File: src/rtl/muldiv_unit.sv
`default_nettype none
// +--------------------------------------------------------------------------+
// | Module      : muldiv_unit                                                |
// | Description : Iterative RV32M multiply/divide sequencer with sign fixup. |
// | Revision    : 1.0                                                        |
// +--------------------------------------------------------------------------+
module muldiv_unit #(
  parameter int XLEN = 32
) (
  input  logic            clk,
  input  logic            rst,
  input  logic            flush,
  input  logic            req_valid,
  output logic            req_ready,
  input  logic [2:0]      funct3,
  input  logic [XLEN-1:0] operand_a,
  input  logic [XLEN-1:0] operand_b,
  output logic            resp_valid,
  input  logic            resp_ready,
  output logic [XLEN-1:0] result
);

  localparam int              c_CNT_W = $clog2(XLEN);
  localparam logic [c_CNT_W-1:0] c_LAST = c_CNT_W'(XLEN - 1);
  localparam logic [XLEN-1:0] c_MIN   = {1'b1, {(XLEN-1){1'b0}}};

  localparam logic [1:0] c_IDLE = 2'd0;
  localparam logic [1:0] c_CALC = 2'd1;
  localparam logic [1:0] c_FIX  = 2'd2;
  localparam logic [1:0] c_DONE = 2'd3;

  logic [1:0]        r_state;
  logic [c_CNT_W-1:0] r_cnt;
  logic [2:0]        r_funct3;
  logic              r_neg;
  logic              r_sign_a;
  logic [XLEN-1:0]   r_opb;
  logic [2*XLEN-1:0] r_acc;
  logic [XLEN-1:0]   r_result;

  // Accept-time operand decode
  logic            w_a_signed;
  logic            w_b_signed;
  logic            w_sa;
  logic            w_sb;
  logic [XLEN-1:0] w_mag_a;
  logic [XLEN-1:0] w_mag_b;
  logic            w_div_zero;
  logic            w_ovf;
  logic            w_fast;
  logic [XLEN-1:0] w_fast_result;

  assign w_a_signed = funct3[2] ? ~funct3[0] : (funct3[1:0] == 2'b01 || funct3[1:0] == 2'b10);
  assign w_b_signed = funct3[2] ? ~funct3[0] : (funct3[1:0] == 2'b01);
  assign w_sa       = w_a_signed & operand_a[XLEN-1];
  assign w_sb       = w_b_signed & operand_b[XLEN-1];
  assign w_mag_a    = w_sa ? -operand_a : operand_a;
  assign w_mag_b    = w_sb ? -operand_b : operand_b;
  assign w_div_zero = (operand_b == '0);
  assign w_ovf      = ~funct3[0] & (operand_a == c_MIN) & (operand_b == '1);
  assign w_fast     = funct3[2] & (w_div_zero | w_ovf);

  always_comb begin
    w_fast_result = '0;
    if (w_div_zero)
      w_fast_result = funct3[1] ? operand_a : '1;
    else
      w_fast_result = funct3[1] ? '0 : operand_a;
  end

  // Multiply step: r_acc = {partial high, remaining multiplier bits}
  logic [XLEN:0]     w_mul_sum;
  logic [2*XLEN-1:0] w_mul_next;

  assign w_mul_sum  = {1'b0, r_acc[2*XLEN-1:XLEN]} + {1'b0, (r_acc[0] ? r_opb : {XLEN{1'b0}})};
  assign w_mul_next = {w_mul_sum, r_acc[XLEN-1:1]};

  // Restoring divide step: r_acc = {partial remainder, dividend/quotient}
  logic [XLEN:0]     w_shift;
  logic [XLEN:0]     w_diff;
  logic              w_fit;
  logic [2*XLEN-1:0] w_div_next;

  assign w_shift    = {r_acc[2*XLEN-1:XLEN], r_acc[XLEN-1]};
  assign w_diff     = w_shift - {1'b0, r_opb};
  assign w_fit      = ~w_diff[XLEN];
  assign w_div_next = {(w_fit ? w_diff[XLEN-1:0] : w_shift[XLEN-1:0]), r_acc[XLEN-2:0], w_fit};

  // Sign fixup and word select, consumed in FIX
  logic [2*XLEN-1:0] w_fix_prod;
  logic [XLEN-1:0]   w_fix_quo;
  logic [XLEN-1:0]   w_fix_rem;
  logic [XLEN-1:0]   w_sel_result;

  assign w_fix_prod = r_neg ? -r_acc : r_acc;
  assign w_fix_quo  = r_neg ? -r_acc[XLEN-1:0] : r_acc[XLEN-1:0];
  assign w_fix_rem  = r_sign_a ? -r_acc[2*XLEN-1:XLEN] : r_acc[2*XLEN-1:XLEN];

  always_comb begin
    w_sel_result = '0;
    case (r_funct3)
      3'b000:                 w_sel_result = w_fix_prod[XLEN-1:0];
      3'b001, 3'b010, 3'b011: w_sel_result = w_fix_prod[2*XLEN-1:XLEN];
      3'b100, 3'b101:         w_sel_result = w_fix_quo;
      default:                w_sel_result = w_fix_rem;
    endcase
  end

  always_ff @(posedge clk or posedge rst) begin
    if (rst) begin
      r_state  <= c_IDLE;
      r_cnt    <= '0;
      r_funct3 <= '0;
      r_neg    <= 1'b0;
      r_sign_a <= 1'b0;
      r_opb    <= '0;
      r_acc    <= '0;
      r_result <= '0;
    end else if (flush) begin
      r_state <= c_IDLE;
      r_cnt   <= '0;
    end else begin
      case (r_state)
        c_IDLE: begin
          if (req_valid) begin
            r_funct3 <= funct3;
            if (w_fast) begin
              r_result <= w_fast_result;
              r_state  <= c_DONE;
            end else begin
              r_neg    <= w_sa ^ w_sb;
              r_sign_a <= w_sa;
              r_opb    <= w_mag_b;
              r_acc    <= {{XLEN{1'b0}}, w_mag_a};
              r_cnt    <= '0;
              r_state  <= c_CALC;
            end
          end
        end
        c_CALC: begin
          r_acc <= r_funct3[2] ? w_div_next : w_mul_next;
          if (r_cnt == c_LAST) begin
            r_cnt   <= '0;
            r_state <= c_FIX;
          end else begin
            r_cnt <= r_cnt + 1'b1;
          end
        end
        c_FIX: begin
          r_result <= w_sel_result;
          r_state  <= c_DONE;
        end
        default: begin
          if (resp_ready)
            r_state <= c_IDLE;
        end
      endcase
    end
  end

  assign req_ready  = (r_state == c_IDLE);
  assign resp_valid = (r_state == c_DONE);
  assign result     = r_result;

endmodule
`default_nettype wire
File: config.mk
export PLATFORM = asap7
export DESIGN_NAME = muldiv_unit
export DESIGN_NICKNAME = d
export VERILOG_FILES = /design/src/rtl/muldiv_unit.sv
export SDC_FILE = /design/constraint.sdc
export NUM_CORES = 1
export LEC_CHECK = 0
export BUFFER_PORTS_ARGS = -buffer_cell BUFx2_ASAP7_75t_R
export CAP_MARGIN = 0
export CORE_MARGIN = 1.2
export CORE_UTILIZATION = 55
export CORNER = TC
export CTS_CLUSTER_SIZE = 14
export DETAILED_ROUTE_END_ITERATION = 10
export PLACE_DENSITY = 0.82
export SETUP_SLACK_MARGIN = 40.0
export SLEW_MARGIN = 20
export SYNTH_ARGS = -nofsm -noshare
export SYNTH_HDL_FRONTEND = slang
export SYNTH_SLANG_ARGS = --single-unit
File: constraint.sdc
# times in ps, capacitances in fF
create_clock -name clk -period 570 [get_ports clk]
set_input_delay 142.5 -clock clk [delete_from_list [all_inputs] [get_ports clk]]
set_output_delay 142.5 -clock clk [all_outputs]
set_load 5 [all_outputs]
==> results of run 1 <==
[routing by layer]
metal  vias to the layer above  GRT usage, %  wire length [um]
M4                         109          4.53              1090
M6                           0             0                 1
M5                           5          1.46                75
M7                           -             0                 0
M1                        8046             -                 -
M2                       12100          31.4              2270
M3                        1892          27.9              3380
[critical path: cells and delay by family (launching register included)]
kind | cells | cell delay, ps
fa+ha+maj | 2 | 69
buf+inv | 2 | 53
xor+xnor | 2 | 72
simple gates | 3 | 96
flops | 1 | 73
compound gates | 4 | 143
[power by group through the flow]
stage,Sequential [W],Clock (W),Combinational (W)
floorplan,0.000590,0,0.00282
global placement,0.000695,0,0.00302
detailed placement,0.000699,0,0.00306
CTS,0.000691,0.000379,0.00308
global route,0.000706,0.000388,0.00322
finish,0.000697,0.000378,0.00312
[logic make-up (layout without fill, tap and decap cells)]
group                    Yosys count  count (layout)  share of synthesized area (%)
other                              1             140                         0.0164
AO/OA/AOI/OAI                    644             644                           26.5
adder cells (fa/ha/maj)           69              69                           3.44
XOR/XNOR                         295             295                           17.7
AND/OR/NAND/NOR                  728             728                           25.0
buffers and inverters            331             387                           7.47
flip-flops                       140             140                           19.9
[worst paths after layout]
| check | from | end | slack, ps | cells after the start |
|---|---|---|---|---|
| hold reg to reg | result[4] | result[4] | 56 | 1 |
| setup / recovery | r_opb[0] | r_acc[55] | 44 | 13 |
| hold / removal | result[4] | result[4] | 56 | 1 |
| min in group asynchronous | rst | result[13] | 97 | 2 |
| max in group asynchronous | rst | r_acc[38] | 327 | 3 |
| setup reg to reg | r_opb[0] | r_acc[55] | 44 | 13 |
[cell type report]
type / instances / area (sq um) / area share, %
tie: 140 / 6.12 / 2.12
inverter: 147 / 6.49 / 2.25
tap: 162 / 4.72 / 1.63
sequential: 140 / 53.1 / 18.4
clock buffer: 24 / 6.42 / 2.22
timing repair buffer: 208 / 17.3 / 5.98
multi-input combinational: 1736 / 194 / 67.2
clock inverter: 8 / 0.656 / 0.227
[per-stage QoR]
step	area, sq um	total power (W)	hold slack (ps)	utilization [%]	cells
floorplan	274	0.00341	54.8	-	2347
global placement	281	0.00372	56.8	58.5	2526
detailed placement	281	0.00376	57.2	58.5	2526
CTS	289	0.00415	56.9	60.0	2562
global route	289	0.00431	58.6	60.1	2565
finish	289	0.00419	56.5	60.1	2565
[Yosys cell counts, types with 3 or more instances]
master       count
BUFx2          177
AO21x1         233
AO31x2           3
AO22x1          20
AND3x1          88
AND5x1          19
OR4x1           41
NOR2x1          77
OAI22x1          4
NAND2x1        139
OA31x2           5
OR5x1           22
AO222x2         13
OR3x1           90
AOI21x1         34
AND2x2         136
BUFx3            7
OR2x2           65
INVx1          146
NAND3x1          6
AND4x1          42
AO221x1         41
OA33x2           4
XOR2x2          32
DFFASRHQNx1    140
OA211x2         94
OA21x2         128
MAJx2           67
OA222x2          6
AO32x1          23
XNOR2x2        263
OAI21x1         24
OA22x2           6
[repair_timing]
action,CTS,global route
hold endpoints to repair,0,0
endpoints found under the setup margin,16,5
resized for setup,0,4
hold buffers,0,0
pin swaps,0,1
setup buffers,4,3
[sequential cells by signal (all words and copies together), names as in the netlist]
name and count:
result 32, r_sign_a 1, r_acc 64, r_cnt 5, r_state 2, r_neg 1, r_funct3 3, r_opb 32
==> results.json, run 1 <==
{
  "power_density_mw_per_mm2": 14500,
  "worst_pin_slew_ps": 206,
  "clkSinkCount": 140,
  "grt_pass1_vias": 19300,
  "grt_pass1_wl_um": 10300,
  "num_antenna_cells": 0,
  "post_drt_via_cell_ratio": 8.64,
  "rsz0062_at_grt": "yes",
  "boundaryPins": 106,
  "die_x_um": 24.4,
  "status": "complete, no violations",
  "max_cap_viol_count": 0,
  "p_comb_share_pct": 74.4,
  "hold_viol": 0,
  "final_cell_mix": "263 x XNOR2x2, 229 x AO21x1, 145 x INVx1, 140 x DFFASRHQNx1, 140 x TIEHIx1",
  "clockRootBuffer": "BUFx8",
  "fmax_mhz": 1900,
  "endpoint_kind": "flop",
  "postRouteAntennaNets": 0,
  "cts_buffer_depth": 2,
  "cpMaxStageDelayCell": "DFFASRHQNx1",
  "drc": 0,
  "p_int_w": 0.00234,
  "preCtsSetupSlack_ps": 4.07,
  "grt_remaining_overflow": 0,
  "relSlewSlack_pct": 35.5,
  "syn_inst": 2208,
  "required_ps": 640,
  "grt_use_total_pct": 13.5,
  "cts-htree-levels": 4,
  "tns_ps": 0,
  "worstPathCellList": "INVx1 -> AND2x2 -> FAx1 -> MAJx2 -> OA211x2 -> OA21x2 -> OR3x1 -> AO21x2 -> XNOR2x2 -> BUFx3 -> AND2x2 -> XNOR2x2 -> AO222x2",
  "ir_drop_mv": 7.36,
  "finClkSkew_ps": 8.76,
  "design.core.area_sq_um": 481,
  "fill_cells": 2373,
  "port_buffers": 105,
  "final_common_cell": "XNOR2x2",
  "yosysSeqAreaShare_pct": 19.9,
  "setup_violations": 0,
  "seqPwrFrac_pct": 16.6,
  "dieArea_sq_um": 597,
  "tritoncts": "built",
  "synth_area_leaders": "DFFASRHQNx1 20%, XNOR2x2 16%, AO21x1 7.6%, OA21x2 4.9%, BUFx2 4.8%",
  "power_frac_clock_pct": 9.0,
  "grt_max_degree": 80,
  "routedWlPerCell_um": 2.65,
  "crit_fanout": 10,
  "ys_seq_elements": 140,
  "drt_iter0_drc": 633,
  "cts_buffers": 17,
  "async_flop_share_pct": 100,
  "synth_cell_types": 43,
  "crit_path_start_kind": "flop",
  "vias": 22200,
  "dr.pass1.iters": 6,
  "crit_path_max_incr_delay_ps": 73,
  "avgSynthCellArea_sq_um": 0.121,
  "leakagePower_nw": 238,
  "yosysTopAreaCell": "DFFASRHQNx1",
  "dp_hpwl_um": 5370,
  "critical_path_class": "reg -> reg",
  "yosys_warnings": 1,
  "setup_ws_ps": 43.9,
  "fin_nets": 2464,
  "period_needed_ps": 526,
  "routed_wirelength_um": 6810,
  "period_share_pct": 92.3,
  "fp-row-count": 81,
  "synth_flop_cell": "DFFASRHQNx1",
  "path_clk_slew_ps": 13,
  "insertion_delay_ps": 82,
  "arrival_ps": 596,
  "slew_viol_final": 0,
  "switchingPower_w": 0.00185,
  "swShare_pct": 44.2,
  "drive_above_1_share_pct": 44.7,
  "synth_top_area_share_pct": 19.9,
  "die_h_um": 24.4,
  "holdCritPathClass": "reg -> reg",
  "area_growth_pct": 8.18,
  "gp_congestion": 0.620,
  "syn_area_sq_um": 267,
  "start_util_pct": 55.6
}
(Power assumes the default switching activity.)
==> run 2: changes to the inputs <==
--- a/config.mk
+++ b/config.mk
@@ -7,9 +7,10 @@
 export LEC_CHECK = 0
 export BUFFER_PORTS_ARGS = -buffer_cell BUFx2_ASAP7_75t_R
 export CAP_MARGIN = 0
-export CORE_MARGIN = 1.2
+export CORE_MARGIN = 2
 export CORE_UTILIZATION = 55
 export CORNER = TC
+export CTS_BUF_LIST = BUFx16f_ASAP7_75t_R
 export CTS_CLUSTER_SIZE = 14
 export DETAILED_ROUTE_END_ITERATION = 10
 export PLACE_DENSITY = 0.82
==> run 2 against run 1 <==
Against the previous run: clock power decreased by 6.9%; cell count is 1.1% higher; worst hold slack gained 2.2 ps; clock skew fell by 2.3 ps; routed wire length up 3.4%; count of clock-buffer cells in the layout fell by 7; die area rose by 14%; critical path depth decreased by 1; global-route usage fell by 1.4 points; worst setup slack worse by 6.4 ps; combinational power up 3%; final area is 0.71% higher; critical path type unchanged; critical endpoint is now r_acc[60]; largest power group unchanged.
==> results.json, run 2 (synthesized netlist as in run 1, its figures left out) <==
{
  "routed_wirelength_um": 7040,
  "worst_pin_slew_ps": 243,
  "p_comb_share_pct": 76.1,
  "switchingPower_w": 0.00187,
  "period_needed_ps": 533,
  "grt_remaining_overflow": 0,
  "critical_path_class": "reg -> reg",
  "finClkSkew_ps": 6.46,
  "cts_buffer_depth": 2,
  "seqPwrFrac_pct": 15.6,
  "clockRootBuffer": "BUFx16f",
  "status": "complete, no violations",
  "critPathTopFamily": "simple AND/OR/NAND/NOR gates",
  "max_cap_viol_count": 0,
  "p_int_w": 0.00234,
  "setup_violations": 0,
  "die_x_um": 26.0,
  "preCtsSetupSlack_ps": 3.42,
  "dr.pass1.iters": 5,
  "reg2reg_from": "r_acc[0]",
  "drc": 0,
  "postRouteAntennaNets": 0,
  "worstPathCellList": "BUFx3 -> BUFx10 -> OR2x2 -> OA33x2 -> OR4x1 -> AND4x1 -> OA211x2 -> OA211x2 -> OR3x1 -> AND2x2 -> XNOR2x2 -> AO221x1",
  "slew_viol_final": 0,
  "holdCritPathClass": "reg -> reg",
  "cpMaxStageDelayCell": "DFFASRHQNx1",
  "power_frac_clock_pct": 8.4,
  "drive_above_1_share_pct": 45.2,
  "path_depth": 12,
  "dieArea_sq_um": 678,
  "placed_area_sq_um": 284,
  "port_buffers": 105,
  "grt_max_degree": 65,
  "insertion_delay_ps": 64,
  "required_ps": 612,
  "tns_ps": 0,
  "crit_start": "r_acc[0]",
  "fp-row-count": 81,
  "clkSinkCount": 140,
  "hold_viol": 0,
  "post_drt_via_cell_ratio": 8.66,
  "fmax_mhz": 1880,
  "rsz0062_at_grt": "no",
  "leakagePower_nw": 241,
  "arrival_ps": 574,
  "final_common_cell": "XNOR2x2",
  "crit_fanout": 64,
  "dp_hpwl_um": 5590,
  "largest_register_ffs": 64,
  "area_growth_pct": 8.94,
  "fin_nets": 2492,
  "r2r_slack_ps": 37,
  "final_cell_mix": "263 x XNOR2x2, 231 x AO21x1, 146 x INVx1, 140 x DFFASRHQNx1, 140 x TIEHIx1",
  "crit_path_max_incr_delay_ps": 64,
  "tritoncts": "built",
  "power_density_mw_per_mm2": 14500,
  "hp-start": "result[5]",
  "ir_drop_mv": 6.71,
  "endpoint_kind": "flop",
  "drt_iter0_drc": 682,
  "design.core.area_sq_um": 481,
  "power_w": 0.00421,
  "design_area_sq_um": 291,
  "setup_ws_ps": 37.4,
  "worstRegToRegCells": 12,
  "regMostFlops": "r_acc",
  "crit_path_start_kind": "flop",
  "routedWlPerCell_um": 2.72,
  "vias": 22400,
  "gp_congestion": 0.620,
  "grt_pass1_wl_um": 10500,
  "boundaryPins": 106,
  "swShare_pct": 44.4,
  "cts-htree-levels": 4,
  "cp.buffers_inverters": 2,
  "grt_use_total_pct": 12.1,
  "start_util_pct": 55.6,
  "path_clk_slew_ps": 11,
  "period_share_pct": 93.4,
  "cts_buffers": 17,
  "die_h_um": 26.0,
  "cpMostUsedCell": "OA211x2",
  "grt_pass1_vias": 19200,
  "relSlewSlack_pct": 23.9,
  "critPathCapture": "r_acc[60]",
  "num_antenna_cells": 0,
  "r2r-end": "r_acc[60]"
}
## run 2: cell type report
| class | instances | area [sq um] |
|---|---|---|
| multi-input cells | 1736 | 194 |
| flip-flops and latches | 140 | 53.1 |
| well taps | 162 | 4.72 |
| clock inverters | 14 | 1.02 |
| repair buffers | 236 | 19.9 |
| fillers | 2422 | 190 |
| inverters | 147 | 6.49 |
| clock buffers | 17 | 5.45 |
| tie cells | 140 | 6.12 |
## run 2: power by group through the flow
stage / Clock (W) / Combinational [W] / Sequential (W)
6_report: 0.000352 / 0.00320 / 0.000657
5_1_grt: 0.000362 / 0.00330 / 0.000665
4_1_cts: 0.000352 / 0.00315 / 0.000652
3_5_place_dp: 0 / 0.00315 / 0.000655
3_3_place_gp: 0 / 0.00310 / 0.000652
2_1_floorplan: 0 / 0.00282 / 0.000590
## run 2: worst min-delay path by stage
stage | cells past startpoint | slack, ps | endpoint
floorplan | 1 | 55 | result[2]
global placement | 1 | 57 | result[4]
detailed placement | 1 | 58 | result[2]
CTS | 1 | 58 | result[2]
global route | 1 | 60 | result[2]
finish | 1 | 59 | result[5]
## run 2: stage by stage
stage / hold WS (ps) / std cells / utilization, %
floorplan: 54.8 / 2347 / -
global placement: 57.0 / 2556 / 59.1
detailed placement: 58.1 / 2556 / 59.1
CTS: 57.8 / 2587 / 60.4
global route: 59.8 / 2592 / 60.5
finish: 58.7 / 2592 / 60.5
## run 2: repair_timing
action / CTS / global route
hold buffers: 0 / 0
setup buffers: 0 / 4
gates resized for setup: 0 / 1
setup endpoints to repair: 0 / 12
## run 2: per-layer routing
layer | wire [um] | track usage (%)
M2 | 2340 | 28.4
M3 | 3470 | 24.8
M4 | 1150 | 4.03
M5 | 73 | 1.37
M6 | 0 | 0
M7 | 0 | 0
